**src/rtl/pulse_rate_counter.sv**
```systemverilog
// Pulse rate counter: counts rising edges of pulse_in over a gate window of
// GATE_CYCLES enabled cycles, with a detector dead time after each accepted
// event, saturating count, and a valid/ready result handshake with a sticky
// overrun flag when a finished window finds the previous result unconsumed.
module pulse_rate_counter #(
    parameter int GATE_CYCLES = 1000,
    parameter int DEAD_CYCLES = 4,
    parameter int CNT_W       = 16
) (
    input  logic             clk,
    input  logic             rst,
    input  logic             ena,
    input  logic             pulse_in,
    output logic [CNT_W-1:0] count_out,
    output logic             count_sat,
    output logic             count_valid,
    input  logic             count_ready,
    output logic             overrun
);

    localparam int GATE_W = (GATE_CYCLES > 1) ? $clog2(GATE_CYCLES) : 1;
    localparam int DEAD_W = (DEAD_CYCLES > 0) ? $clog2(DEAD_CYCLES + 1) : 1;

    localparam logic [GATE_W-1:0] GATE_LAST = GATE_W'(GATE_CYCLES - 1);
    localparam logic [DEAD_W-1:0] DEAD_LOAD = DEAD_W'(DEAD_CYCLES);
    localparam logic [CNT_W-1:0]  CNT_MAX   = {CNT_W{1'b1}};

    logic              pulse_prev_q;
    logic [GATE_W-1:0] gate_q,      gate_d;
    logic [DEAD_W-1:0] dead_q,      dead_d;
    logic [CNT_W-1:0]  win_cnt_q,   win_cnt_d;
    logic              win_sat_q,   win_sat_d;
    logic [CNT_W-1:0]  count_out_q, count_out_d;
    logic              count_sat_q, count_sat_d;
    logic              valid_q,     valid_d;
    logic              overrun_q,   overrun_d;

    logic              evt;
    logic              acc;
    logic              close;
    logic              load;
    logic              drop;
    logic [CNT_W-1:0]  res_cnt;
    logic              res_sat;

    // Event detection, dead time, gate timing and window result, plus the
    // output handshake decisions taken at window close.
    always_comb begin
        evt     = pulse_in & ~pulse_prev_q;
        acc     = evt & ena & (dead_q == '0);
        close   = ena & (gate_q == GATE_LAST);

        // Result includes an event accepted in the close cycle itself.
        res_cnt = win_cnt_q;
        res_sat = win_sat_q;
        if (acc) begin
            if (win_cnt_q == CNT_MAX) begin
                res_sat = 1'b1;
            end else begin
                res_cnt = win_cnt_q + CNT_W'(1);
            end
        end

        win_cnt_d = close ? '0   : res_cnt;
        win_sat_d = close ? 1'b0 : res_sat;

        gate_d = gate_q;
        if (ena) begin
            gate_d = close ? '0 : gate_q + GATE_W'(1);
        end

        // Dead time is never cleared by window close; it spans boundaries.
        dead_d = dead_q;
        if (ena) begin
            if (acc) begin
                dead_d = DEAD_LOAD;
            end else if (dead_q != '0) begin
                dead_d = dead_q - DEAD_W'(1);
            end
        end

        load = close & (~valid_q | count_ready);
        drop = close & valid_q & ~count_ready;

        count_out_d = load ? res_cnt : count_out_q;
        count_sat_d = load ? res_sat : count_sat_q;
        if (load) begin
            valid_d = 1'b1;
        end else if (valid_q & count_ready) begin
            valid_d = 1'b0;
        end else begin
            valid_d = valid_q;
        end
        overrun_d = overrun_q | drop;
    end

    // Window measurement state: edge history, gate timer, dead timer, count.
    always_ff @(posedge clk or posedge rst) begin
        if (rst) begin
            pulse_prev_q <= 1'b0;
            gate_q       <= '0;
            dead_q       <= '0;
            win_cnt_q    <= '0;
            win_sat_q    <= 1'b0;
        end else begin
            pulse_prev_q <= pulse_in;
            gate_q       <= gate_d;
            dead_q       <= dead_d;
            win_cnt_q    <= win_cnt_d;
            win_sat_q    <= win_sat_d;
        end
    end

    // Result register and handshake; independent of ena.
    always_ff @(posedge clk or posedge rst) begin
        if (rst) begin
            count_out_q <= '0;
            count_sat_q <= 1'b0;
            valid_q     <= 1'b0;
            overrun_q   <= 1'b0;
        end else begin
            count_out_q <= count_out_d;
            count_sat_q <= count_sat_d;
            valid_q     <= valid_d;
            overrun_q   <= overrun_d;
        end
    end

    assign count_out   = count_out_q;
    assign count_sat   = count_sat_q;
    assign count_valid = valid_q;
    assign overrun     = overrun_q;

endmodule

```
**config.mk**
```make
export PLATFORM = asap7
export DESIGN_NAME = pulse_rate_counter
export DESIGN_NICKNAME = d
export VERILOG_FILES = /design/src/rtl/pulse_rate_counter.sv
export SDC_FILE = /design/constraint.sdc
export NUM_CORES = 1
export LEC_CHECK = 0
export BUFFER_PORTS_ARGS = -buffer_cell BUFx2_ASAP7_75t_R
export CAP_MARGIN = 20
export CORE_MARGIN = 1
export CORE_UTILIZATION = 50
export CORNER = BC
export CTS_CLUSTER_SIZE = 28
export DETAILED_ROUTE_END_ITERATION = 12
export GPL_TIMING_DRIVEN = 0
export MAX_ROUTING_LAYER = M5
export PLACE_DENSITY = 0.71
export RECOVER_POWER = 100
export SLEW_MARGIN = 20
export SYNTH_ARGS = -nofsm -noshare
export SYNTH_HDL_FRONTEND = slang
export SYNTH_SLANG_ARGS = --single-unit
```
**constraint.sdc**
```tcl
# times in ps, capacitances in fF
create_clock -name clk -period 240 [get_ports clk]
set_input_delay 12 -clock clk [delete_from_list [all_inputs] [get_ports clk]]
set_output_delay 12 -clock clk [all_outputs]
set_load 10 [all_outputs]
```
**asap7_excerpts/config.mk**
```make
# Excerpt of asap7/config.mk
# The design's config.mk overrides what is set with ?=.
export DONT_USE_CELLS          = *x1p*_ASAP7* *xp*_ASAP7*
export DONT_USE_CELLS          += SDF* ICG*
export MIN_ROUTING_LAYER       ?= M2
export MIN_CLK_ROUTING_LAYER   ?= M4
export MAX_ROUTING_LAYER       ?= M7
```
**asap7_excerpts/tech.lef**
```lef
# Excerpt of asap7/lef/asap7_tech_1x_201209.lef
LAYER M2
  TYPE ROUTING ;
  DIRECTION HORIZONTAL ;
  WIDTH 0.018 ;
  PITCH 0.045 0.036 ;
END M2
LAYER M3
  TYPE ROUTING ;
  DIRECTION VERTICAL ;
  PITCH 0.036 ;
  WIDTH 0.018 ;
END M3
LAYER M4
  TYPE ROUTING ;
  DIRECTION HORIZONTAL ;
  PITCH 0.048 ;
  WIDTH 0.024 ;
END M4
LAYER M5
  TYPE ROUTING ;
  DIRECTION VERTICAL ;
  PITCH 0.048 ;
  WIDTH 0.024 ;
END M5
LAYER M6
  TYPE ROUTING ;
  DIRECTION HORIZONTAL ;
  PITCH 0.064 ;
  WIDTH 0.032 ;
END M6
LAYER M7
  TYPE ROUTING ;
  DIRECTION VERTICAL ;
  PITCH 0.064 ;
  WIDTH 0.032 ;
  TYPE ROUTING ;
  DIRECTION VERTICAL ;
END M7
# Excerpt of asap7/lef/asap7sc7p5t_28_R_1x_220121a.lef
SITE asap7sc7p5t
  CLASS CORE ;
  SIZE 0.054 BY 0.270 ;
END asap7sc7p5t
```
**asap7_excerpts/setRC.tcl**
```tcl
# Excerpt of asap7/setRC.tcl
# kohm/um and fF/um, for estimates until the routed wires are extracted.
set_layer_rc -layer M2 -resistance 4.62311E-02 -capacitance 1.84542E-01
set_layer_rc -layer M3 -resistance 3.63251E-02 -capacitance 1.53955E-01
set_layer_rc -layer M4 -resistance 2.03083E-02 -capacitance 1.89434E-01
set_layer_rc -layer M5 -resistance 1.93005E-02 -capacitance 1.71593E-01
set_layer_rc -layer M6 -resistance 1.18619E-02 -capacitance 1.76146E-01
set_layer_rc -layer M7 -resistance 1.25311E-02 -capacitance 1.47030E-01
set_wire_rc -signal -resistance 3.23151E-02 -capacitance 1.73323E-01
set_wire_rc -clock -resistance 5.13971E-02 -capacitance 1.44549E-01
```
**asap7_excerpts/cells.lib**
```liberty
/* An excerpt, not the whole library; the values are those that the flow read. Cells: for some kinds
   of gate, the type with the most total area after synthesis (run 1). It also covers part of the
   worst setup path after synthesis (run 1). Delay tables are given for some arcs of that path, cut
   to the rows and columns near its slews and loads. Where several tables fit an arc's edges, the
   slowest sets its delay; tables that set no delay on this path are left out. Units and nominal
   conditions, the same in each file, are given once. Other cells, attributes and tables are
   omitted. */
/* asap7/lib/NLDM/asap7sc7p5t_AO_RVT_FF_nldm_211120.lib.gz */
library (asap7sc7p5t_AO_RVT_FF_nldm_211120) {
  delay_model : table_lookup;
  capacitive_load_unit (1,ff);
  leakage_power_unit : "1pW";
  time_unit : "1ps";
  voltage_unit : "1V";
  nom_temperature : 0;
  nom_voltage : 0.77;
  operating_conditions (PVT_0P77V_0C) {
    process : 1;
    temperature : 0;
    voltage : 0.77;
  }
  lu_table_template (delay_template_7x7_x1) {
    variable_1 : input_net_transition;
    variable_2 : total_output_net_capacitance;
  }
  cell (AO21x2_ASAP7_75t_R) {
    area : 0.10206;
    pin (Y) {
      direction : output;
      function : "(A1 * A2) + (B)";
      timing () {
        related_pin : "B";
        timing_sense : positive_unate;
        timing_type : combinational;
        when : "(!A1 * A2)";
        cell_fall (delay_template_7x7_x1) {
          index_1 ("5, 10, 20");
          index_2 ("1.44, 2.88");
          values ( \
            "18.1785, 20.662", \
            "19.3055, 21.7976", \
            "21.5549, 24.0298" \
          );
        }
      }
    }
    pin (A1) {
      direction : input;
      capacitance : 0.619635;
      rise_capacitance : 0.619635;
      fall_capacitance : 0.612907;
    }
    pin (A2) {
      direction : input;
      capacitance : 0.635558;
      rise_capacitance : 0.635482;
      fall_capacitance : 0.635558;
    }
    pin (B) {
      direction : input;
      capacitance : 0.635811;
      rise_capacitance : 0.628616;
      fall_capacitance : 0.635811;
    }
  }
  cell (AOI22x1_ASAP7_75t_R) {
    area : 0.1458;
    leakage_power () {
      value : 122.703;
    }
    pin (Y) {
      direction : output;
      function : "(!A1 * !B1) + (!A1 * !B2) + (!A2 * !B1) + (!A2 * !B2)";
    }
    pin (A1) {
      direction : input;
      capacitance : 1.19891;
      rise_capacitance : 1.19891;
      fall_capacitance : 1.18192;
    }
    pin (A2) {
      direction : input;
      capacitance : 1.33496;
      rise_capacitance : 1.33496;
      fall_capacitance : 1.33453;
    }
    pin (B1) {
      direction : input;
      capacitance : 1.10319;
      rise_capacitance : 1.10246;
      fall_capacitance : 1.10319;
    }
    pin (B2) {
      direction : input;
      capacitance : 1.24856;
      rise_capacitance : 1.23395;
      fall_capacitance : 1.24856;
    }
  }
}
/* asap7/lib/NLDM/asap7sc7p5t_INVBUF_RVT_FF_nldm_220122.lib.gz */
library (asap7sc7p5t_INVBUF_RVT_FF_nldm_211120) {
  lu_table_template (delay_template_7x7_x1) {
    variable_1 : input_net_transition;
    variable_2 : total_output_net_capacitance;
  }
  cell (BUFx6f_ASAP7_75t_R) {
    area : 0.1458;
    pin (Y) {
      direction : output;
      function : "A";
      timing () {
        related_pin : "A";
        timing_sense : positive_unate;
        timing_type : combinational;
        cell_fall (delay_template_7x7_x1) {
          index_1 ("10, 20");
          index_2 ("5.76, 11.52, 23.04");
          values ( \
            "14.9841, 17.745, 22.5971", \
            "18.0847, 20.795, 25.6444" \
          );
        }
      }
    }
    pin (A) {
      direction : input;
      capacitance : 1.33316;
      rise_capacitance : 1.33316;
      fall_capacitance : 1.32962;
    }
  }
  cell (INVx1_ASAP7_75t_R) {
    area : 0.04374;
    leakage_power () {
      value : 32.6162;
    }
    pin (Y) {
      direction : output;
      function : "!A";
    }
    pin (A) {
      direction : input;
      capacitance : 0.683716;
      rise_capacitance : 0.683678;
      fall_capacitance : 0.683716;
    }
  }
}
/* asap7/lib/NLDM/asap7sc7p5t_OA_RVT_FF_nldm_211120.lib.gz */
library (asap7sc7p5t_OA_RVT_FF_nldm_211120) {
  lu_table_template (delay_template_7x7_x1) {
    variable_1 : input_net_transition;
    variable_2 : total_output_net_capacitance;
  }
  cell (OA211x2_ASAP7_75t_R) {
    area : 0.11664;
    pin (Y) {
      direction : output;
      function : "(A1 * B * C) + (A2 * B * C)";
      timing () {
        related_pin : "B";
        timing_sense : positive_unate;
        timing_type : combinational;
        when : "(A1 * A2 * C)";
        cell_fall (delay_template_7x7_x1) {
          index_1 ("5, 10");
          index_2 ("1.44, 2.88, 5.76");
          values ( \
            "25.5709, 28.4498, 33.0229", \
            "27.1545, 30.0301, 34.6137" \
          );
        }
      }
    }
    pin (A1) {
      direction : input;
      capacitance : 0.541166;
      rise_capacitance : 0.536639;
      fall_capacitance : 0.541166;
    }
    pin (A2) {
      direction : input;
      capacitance : 0.570419;
      rise_capacitance : 0.570067;
      fall_capacitance : 0.570419;
    }
    pin (B) {
      direction : input;
      capacitance : 0.437017;
      rise_capacitance : 0.437017;
      fall_capacitance : 0.430291;
    }
    pin (C) {
      direction : input;
      capacitance : 0.447261;
      rise_capacitance : 0.447261;
      fall_capacitance : 0.439142;
    }
  }
}
/* asap7/lib/NLDM/asap7sc7p5t_SIMPLE_RVT_FF_nldm_211120.lib.gz */
library (asap7sc7p5t_SIMPLE_RVT_FF_nldm_250407) {
  lu_table_template (delay_template_7x7) {
    variable_1 : input_net_transition;
    variable_2 : total_output_net_capacitance;
  }
  cell (NOR2x1_ASAP7_75t_R) {
    area : 0.08748;
    cell_leakage_power : 45.8729;
    leakage_power () {
      value : 45.8729;
    }
    pin (Y) {
      direction : output;
      function : "(!A * !B)";
    }
    pin (A) {
      direction : input;
      capacitance : 1.08944;
      rise_capacitance : 1.05275;
      fall_capacitance : 1.08944;
    }
    pin (B) {
      direction : input;
      capacitance : 1.10419;
      rise_capacitance : 1.10419;
      fall_capacitance : 1.10223;
    }
  }
  cell (OR2x2_ASAP7_75t_R) {
    area : 0.08748;
    pin (Y) {
      direction : output;
      function : "(A) + (B)";
      timing () {
        related_pin : "A";
        timing_sense : positive_unate;
        timing_type : combinational;
        cell_fall (delay_template_7x7) {
          index_1 ("20, 40");
          index_2 ("1.44, 2.88, 5.76");
          values ( \
            "20.041, 22.4971, 26.5933", \
            "23.4809, 26.0188, 30.2268" \
          );
        }
      }
    }
    pin (A) {
      direction : input;
      capacitance : 0.574119;
      rise_capacitance : 0.561511;
      fall_capacitance : 0.574119;
    }
    pin (B) {
      direction : input;
      capacitance : 0.572042;
      rise_capacitance : 0.572042;
      fall_capacitance : 0.571471;
    }
  }
  cell (OR4x1_ASAP7_75t_R) {
    area : 0.10206;
    cell_leakage_power : 68.2901;
    leakage_power () {
      value : 68.2901;
    }
    pin (Y) {
      direction : output;
      function : "(A) + (B) + (C) + (D)";
    }
    pin (A) {
      direction : input;
      capacitance : 0.65693;
      rise_capacitance : 0.65693;
      fall_capacitance : 0.65538;
    }
    pin (B) {
      direction : input;
      capacitance : 0.613645;
      rise_capacitance : 0.602144;
      fall_capacitance : 0.613645;
    }
    pin (C) {
      direction : input;
      capacitance : 0.612334;
      rise_capacitance : 0.599666;
      fall_capacitance : 0.612334;
    }
    pin (D) {
      direction : input;
      capacitance : 0.630443;
      rise_capacitance : 0.61667;
      fall_capacitance : 0.630443;
    }
  }
  cell (OR5x1_ASAP7_75t_R) {
    area : 0.11664;
    pin (Y) {
      direction : output;
      function : "(A) + (B) + (C) + (D) + (E)";
      timing () {
        related_pin : "E";
        timing_sense : positive_unate;
        timing_type : combinational;
        cell_fall (delay_template_7x7) {
          index_1 ("10, 20, 40");
          index_2 ("0.72, 1.44");
          values ( \
            "32.3439, 35.5111", \
            "33.7983, 36.968", \
            "36.176, 39.3605" \
          );
        }
      }
    }
    pin (A) {
      direction : input;
      capacitance : 0.56734;
      rise_capacitance : 0.56734;
      fall_capacitance : 0.565436;
    }
    pin (B) {
      direction : input;
      capacitance : 0.522478;
      rise_capacitance : 0.511084;
      fall_capacitance : 0.522478;
    }
    pin (C) {
      direction : input;
      capacitance : 0.520474;
      rise_capacitance : 0.508527;
      fall_capacitance : 0.520474;
    }
    pin (D) {
      direction : input;
      capacitance : 0.52088;
      rise_capacitance : 0.508005;
      fall_capacitance : 0.52088;
    }
    pin (E) {
      direction : input;
      capacitance : 0.561649;
      rise_capacitance : 0.547954;
      fall_capacitance : 0.561649;
    }
  }
}
/* asap7/lib/NLDM/asap7sc7p5t_SEQ_RVT_FF_nldm_220123.lib */
library (asap7sc7p5t_SEQ_RVT_FF_nldm_220123) {
  lu_table_template (delay_template_7x7) {
    variable_1 : input_net_transition;
    variable_2 : total_output_net_capacitance;
  }
  cell (DFFASRHQNx1_ASAP7_75t_R) {
    area : 0.37908;
    leakage_power () {
      value : 190.671;
    }
    pin (QN) {
      direction : output;
      function : "IQN";
      timing () {
        related_pin : "CLK";
        timing_sense : non_unate;
        timing_type : rising_edge;
        cell_fall (delay_template_7x7) {
          index_1 ("5, 10, 20");
          index_2 ("2.88, 5.76");
          values ( \
            "46.7566, 56.3899", \
            "48.2945, 57.9249", \
            "51.0991, 60.73" \
          );
        }
      }
    }
    pin (CLK) {
      direction : input;
      capacitance : 0.503152;
      rise_capacitance : 0.503152;
      fall_capacitance : 0.502958;
    }
    pin (D) {
      direction : input;
      capacitance : 0.623429;
      rise_capacitance : 0.623429;
      fall_capacitance : 0.620511;
    }
    pin (RESETN) {
      direction : input;
      capacitance : 0.802909;
      rise_capacitance : 0.802909;
      fall_capacitance : 0.800303;
    }
    pin (SETN) {
      direction : input;
      capacitance : 1.16446;
      rise_capacitance : 1.16211;
      fall_capacitance : 1.16446;
    }
    ff (IQN,IQNN) {
      clear : "!SETN";
      clocked_on : "CLK";
      next_state : "!D";
      preset : "!RESETN";
    }
  }
}
```
; The excerpt's cells in the synthesized netlist (run 1)
[synth_cell_usage]
columns = cell_type, n, total_area_um2
row1 = DFFASRHQNx1, 50, 18.954
row2 = NOR2x1, 24, 2.100
row3 = INVx1, 37, 1.618
row4 = OR4x1, 13, 1.327
row5 = AOI22x1, 9, 1.312
row6 = OR2x2, 8, 0.700
row7 = OR5x1, 4, 0.467
row8 = BUFx6f, 2, 0.292
row9 = OA211x2, 2, 0.233
row10 = AO21x2, 1, 0.102
row11 = other types (17), 91, 9.550
row12 = total, 241, 36.654

; Worst setup path after synthesis (run 1), arc by arc
; OpenSTA, ideal clock, no wires.
[synth_path_start]
path_type = flip-flop to flip-flop
launch_clk_at_ps = 0.0
[synth_path_arcs]
columns = cell_type, pins, edge_in_out, in_slew_ps, fanout, output_load_fF, arc_delay_ps, out_arrival_ps
row1 = DFFASRHQNx1, CLK -> QN, rise -> fall, 0.0, 5, 4.54, 50.8, 50.8
row2 = OR2x2, A -> Y, fall -> fall, 34.7, 3, 2.19, 23.9, 74.6
row3 = OR5x1, E -> Y, fall -> fall, 10.5, 2, 1.16, 34.4, 109.0
row4 = OR5x1, E -> Y, fall -> fall, 13.8, 1, 1.33, 35.6, 144.6
row5 = BUFx6f, A -> Y, fall -> fall, 15.1, 10, 7.48, 17.4, 162.0
row6 = OA211x2, B -> Y, fall -> fall, 9.9, 1, 0.64, 25.5, 187.5
row7 = AO21x2, B -> Y, fall -> fall, 9.2, 1, 0.62, 17.7, 205.2
[synth_path_end]
t_arrival_ps = 205.2
required_ps = 234.8
setup_slack_ps = 29.6

==> results of run 1 <==
-- flip-flops by register name, summed over array words and instances (netlist names) --
name          count
count_out        16
win_cnt_q        16
gate_q           10
dead_q            3
count_sat         1
count_valid       1
overrun           1
pulse_prev_q      1
win_sat_q         1
-- layout make-up --
| cell class | count | area (um2) |
|---|---|---|
| clock buffer | 7 | 0.831 |
| timing repair buffer | 31 | 2.26 |
| multi-input combinational | 145 | 15.3 |
| inverter | 37 | 1.62 |
| tap | 62 | 1.81 |
| fill | 385 | 27.6 |
| sequential | 50 | 19.0 |
| buffer | 8 | 0.744 |
| clock inverter | 1 | 0.0729 |
| tie | 50 | 2.19 |
-- kinds of logic (layout without fill, tap and decap cells) --
kind of cell	count (synthesis)	count (layout)	share of synthesized area
simple gates	93	93	0.237
other cells	1	50	0.00119
flops	50	50	0.517
buf+inv	45	84	0.0644
compound gates	39	39	0.123
xor+xnor	13	13	0.0569
-- power breakdown --
group | switching, mW | total [mW] | internal [mW]
combinational | 0.117 | 0.230 | 0.113
sequential | 0.0641 | 0.410 | 0.346
clock | 0.103 | 0.191 | 0.0879
total | 0.284 | 0.831 | 0.547
-- repair_timing --
item / 4_1_cts / 5_1_grt
setup buffers: 0 / 0
hold buffers: 7 / 1
hold endpoints to repair: 5 / 1
-- metal layers --
layer  vias up  part of all wire
M1         931                 -
M2        1347              0.38
M3         110              0.52
M4          19             0.070
M5           0             0.027
M6           0                 0
M7           -                 0
-- cells in the final DEF, fill, tap and decap left out, types with 2 or more instances in the layout --
master,count
OR3x1,9
NOR2x1,24
DFFASRHQNx1,50
XOR2x2,7
OAI21x1,8
XNOR2x2,6
TIEHIx1,50
AOI22x1,9
AOI21x1,6
OR4x1,13
BUFx12,2
AND4x1,4
OR5x1,4
AND3x1,11
BUFx2,41
NAND2x1,5
AO21x1,11
BUFx6f,2
INVx1,37
OR2x2,8
AND2x2,10
OA211x2,2
AND5x1,4
-- stage by stage --
step	power [mW]	hold WS [ps]	cell area, um2	setup slack, ps	utilization
6_report	0.831	2.18	43.8	13.6	0.613
5_1_grt	0.856	0.495	43.8	8.51	0.613
4_1_cts	0.830	0.0925	43.7	14.7	0.612
3_5_place_dp	0.643	14.3	42.3	21.2	0.592
3_3_place_gp	0.639	14.3	42.3	22.4	0.592
2_1_floorplan	0.619	2.03	38.8	29.6	-
-- final timing paths --
kind / startpoint / end / slack [ps] / cells past startpoint
setup / recovery: win_cnt_q[8]$_DFF_PP0_ / count_sat$_DFFE_PP0P_ / 14 / 6
hold / removal: pulse_in / pulse_prev_q$_DFF_PP0_ / 2 / 4
setup reg to reg: win_cnt_q[8]$_DFF_PP0_ / count_sat$_DFFE_PP0P_ / 14 / 6
hold reg to reg: overrun$_DFF_PP0_ / overrun$_DFF_PP0_ / 38 / 1
max in group asynchronous: rst / count_out[8]$_DFFE_PP0P_ / 147 / 2
min in group asynchronous: rst / dead_q[1]$_DFFE_PP0P_ / 45 / 2
-- critical path, cell delays in order (launching register included) --
cell and delay [ps]:
DFFASRHQNx1 61, OR4x1 30, BUFx2 23, OR3x1 25, OR5x1 41, AND2x2 21, AOI21x1 9
==> metrics.md, run 1 <==
| Metric | Value |
|---|---|
| Io pins | `24` |
| Post-layout min period | `226 ps` |
| Synth warn | `1` |
| DR pass1 iterations | `3` |
| Root Buffer | `BUFx2` |
| Max Freq | `4420 MHz` |
| Post-synthesis sequential area ratio | `0.517` |
| Hold WC Path Type | `in -> reg` |
| Status | `complete, but fails checks` |
| Final net count | `333` |
| Worst EP arrival | `255 ps` |
| Ys flop type | `DFFASRHQNx1` |
| Post-route DRC | `0` |
| Dpl hpwl | `449 um` |
| Yosys top cell by area | `DFFASRHQNx1` |
| Synth top area share | `0.517` |
| Pin count of the biggest net entering global routing | `51` |
| Tightest Pin Transition | `309 ps` |
| Most common cell in the netlist | `DFFASRHQNx1` |
| Crit path capture type | `flip-flop` |
| Placer Congestion | `0.589` |
| WL M3 | `325 um` |
| Commonest cells in the netlist | `DFFASRHQNx1, INVx1, NOR2x1, OR4x1` |
| Power per Cell Area | `19000 nW/um2` |
| Non-Filler Instances | `391` |
| Clock Pin Slew Worst Setup and Hold Paths | `34 ps` |
| # diodes | `0` |
| Number of synthesized register bits | `50` |
| Placed Instances | `375` |
| Vias in the first global route | `2274` |
| Synth unique cells | `27` |
| Critical-path maximum fanout | `9` |
| Fin Setup TNS | `0 ps` |
| Final-report hold violation count | `0` |
| Slew Viols, Final | `0` |
| Total grt overflow | `0` |
| PostCTS Resize Cnt | `0` |
| CTS Sinks | `50` |
| Row cnt | `31` |
| Routed len/inst | `1.60 um` |
| Crit path kind | `reg -> reg` |
| CTS Buf Count | `5` |
| CP Data Required Time | `269 ps` |
| Async SR Flop Fraction | `1.00` |
| DR iter-0 viols | `40` |
| CTS tree | `built` |
| DRT M2 WL | `239 um` |
| Final setup viols | `0` |
| Synth area leaders | `DFFASRHQNx1, NOR2x1, INVx1` |
| Unrepaired setup endpoints after global routing | `no` |
| Clock tree buffer depth | `2` |
| Final Cycle Share | `0.943` |
| Syn avg cell area | `0.152 um2` |
| Area Growth Syn to Fin | `19.4%` |
| Post-Syn Area | `36.7 um2` |
| DRT antenna net count | `0` |
| PortBufs | `23` |
| Die Span Y | `10.6 um` |
| M4 routed WL | `44 um` |
| Failing checks | `max-capacitance violations` |
| H-tree Lvls | `2` |
| CP Launch Type | `flip-flop` |
| Leakage Power | `23.9 nW` |
| Worst vdd rail ir drop | `4540 uV` |
| Core area | `71.4 um2` |
| Share of layout cells above drive strength 1 | `0.246` |
| Die W | `10.6 um` |
| Cells after synthesis | `241` |
| Detailed Route WL | `626 um` |
| First-pass GRT wire length | `1050 um` |
| Layout Skew | `4.42 ps` |
| M4 usage | `0.0223` |
| Busiest layer in global routing | `M2` |
| Vias | `2407` |
| Slew Limit Headroom | `0.0337` |
| Die area | `112 um2` |
| Initial Utilization | `0.513` |
| Gr usage total | `0.0956` |
| Vias per inst | `6.16` |
| Grt M2 use | `0.158` |
| Max-Cap Viols | `1` |
| M3 usage | `0.156` |
| Insertion delay to the later sink of the worst-skew pair | `43 ps` |
(Power assumes the default switching activity.)
==> run 2: changes to the inputs <==
Settings changed: RECOVER_POWER 100 to default.
==> metrics.md, run 2 (synthesis gave the netlist of run 1 again) <==
| Metric | Value |
|---|---|
| Fin util | `0.613` |
| DRT antenna net count | `0` |
| # diodes | `0` |
| Vias per inst | `6.16` |
| Die area | `112 um2` |
| Die W | `10.6 um` |
| Detailed Route WL | `626 um` |
| CTS Sinks | `50` |
| DR iter-0 viols | `40` |
| CTS tree | `built` |
| Critical-path maximum fanout | `9` |
| Worst vdd rail ir drop | `4540 uV` |
| Io pins | `24` |
| DR pass1 iterations | `3` |
| PnR Total Power | `0.830 mW` |
| Final net count | `333` |
| Vias in the first global route | `2274` |
| Most frequent cells in the layout | `DFFASRHQNx1, TIEHIx1, BUFx2` |
| Layout Skew | `4.42 ps` |
| Die Span Y | `10.6 um` |
| CTS Buf Count | `5` |
| Slew Viols, Final | `0` |
| Leakage Power | `23.9 nW` |
| Worst EP arrival | `255 ps` |
| Gr usage total | `0.0956` |
| Max Freq | `4420 MHz` |
| Clock tree buffer depth | `2` |
| Final-report hold violation count | `0` |
| CP Data Required Time | `269 ps` |
| Area Growth Syn to Fin | `19.5%` |
| Max-Cap Viols | `0` |
| Pin count of the biggest net entering global routing | `51` |
| Slew Limit Headroom | `0.487` |
| Row cnt | `31` |
| Core area | `71.4 um2` |
| Tightest Pin Transition | `164 ps` |
| Routed len/inst | `1.60 um` |
| Crit path capture type | `flip-flop` |
| Placed inst area | `42.3 um2` |
| Final hold slack | `1.25 ps` |
| Vias | `2407` |
| Post-layout min period | `226 ps` |
| Final instance area | `43.8 um2` |
| H-tree Lvls | `2` |
| Root Buffer | `BUFx2` |
| PortBufs | `23` |
| Final Cycle Share | `0.943` |
| Total grt overflow | `0` |
| CP Launch Type | `flip-flop` |
| First-pass GRT wire length | `1050 um` |
| Crit path kind | `reg -> reg` |
| Dpl hpwl | `449 um` |
| Unrepaired setup endpoints after global routing | `no` |
| Final setup viols | `0` |
| Power per Cell Area | `19000 nW/um2` |
| Fin Setup TNS | `0 ps` |
| Share of layout cells above drive strength 1 | `0.249` |
| Postcts setup bufs | `0` |
| Post-route DRC | `0` |
| Hold WC Path Type | `in -> async` |
| Status | `finished clean` |
| Placer Congestion | `0.589` |
| Insertion delay to the later sink of the worst-skew pair | `43 ps` |
| Clock Pin Slew Worst Setup and Hold Paths | `34 ps` |
| Initial Utilization | `0.513` |
run 2: changes by cell type in the layout (fill, tap and decap cells not counted):
cell / previous run / this run
INVx1: 37 / 36
INVx2: 0 / 1
run 2: cell type report:
class / count / area, um2
repair buffers: 31 / 2.26
multi-input cells: 145 / 15.3
fillers: 387 / 27.6
plain buffers: 8 / 0.744
well taps: 62 / 1.81
flip-flops and latches: 50 / 19.0
clock inverters: 1 / 0.0729
inverters: 37 / 1.63
tie cells: 50 / 2.19
clock buffers: 7 / 0.831
run 2: power by group:
group / leakage, nW / switching, mW / internal [mW]
Combinational: 17.1 / 0.117 / 0.113
Sequential: 6.04 / 0.0641 / 0.345
Clock: 0.723 / 0.103 / 0.0879
Total: 23.9 / 0.285 / 0.546
run 2: timing repair:
| action | in CTS | in global routing |
|---|---|---|
| hold buffers | 7 | 1 |
| hold endpoints to repair | 5 | 1 |
| resized for setup | 0 | 0 |
run 2: metrics by stage:
| step | setup WS [ps] | instances |
|---|---|---|
| floorplan | 29.6 | 290 |
| global placement | 22.4 | 375 |
| detailed placement | 21.2 | 375 |
| CTS | 14.7 | 390 |
| global route | 8.51 | 391 |
| finish | 13.6 | 391 |
run 2: final timing paths:
kind,startpoint,endpoint,slack [ps],cells past startpoint
hold reg to reg,overrun$_DFF_PP0_,overrun$_DFF_PP0_,38,1
setup / recovery,win_cnt_q[8]$_DFF_PP0_,count_sat$_DFFE_PP0P_,14,6
hold / removal,rst,dead_q[1]$_DFFE_PP0P_,1,2
max in group asynchronous,rst,count_out[8]$_DFFE_PP0P_,203,2
min in group clk,pulse_in,pulse_prev_q$_DFF_PP0_,2,4
setup reg to reg,win_cnt_q[8]$_DFF_PP0_,count_sat$_DFFE_PP0P_,14,6
run 2: worst max-delay path, cell delays in order, from the launching register on:
cell         delay, ps
DFFASRHQNx1         61
OR4x1               30
BUFx2               23
OR3x1               25
OR5x1               41
AND2x2              21
AOI21x1              9
run 2: metal layers:
| layer | GRT usage | share of wire | wire length, um |
|---|---|---|---|
| M3 | 0.156 | 0.52 | 325 |
| M6 | - | 0 | 0 |
| M5 | 0.0205 | 0.027 | 17 |
| M2 | 0.158 | 0.38 | 239 |
| M4 | 0.0223 | 0.070 | 44 |
| M7 | - | 0 | 0 |
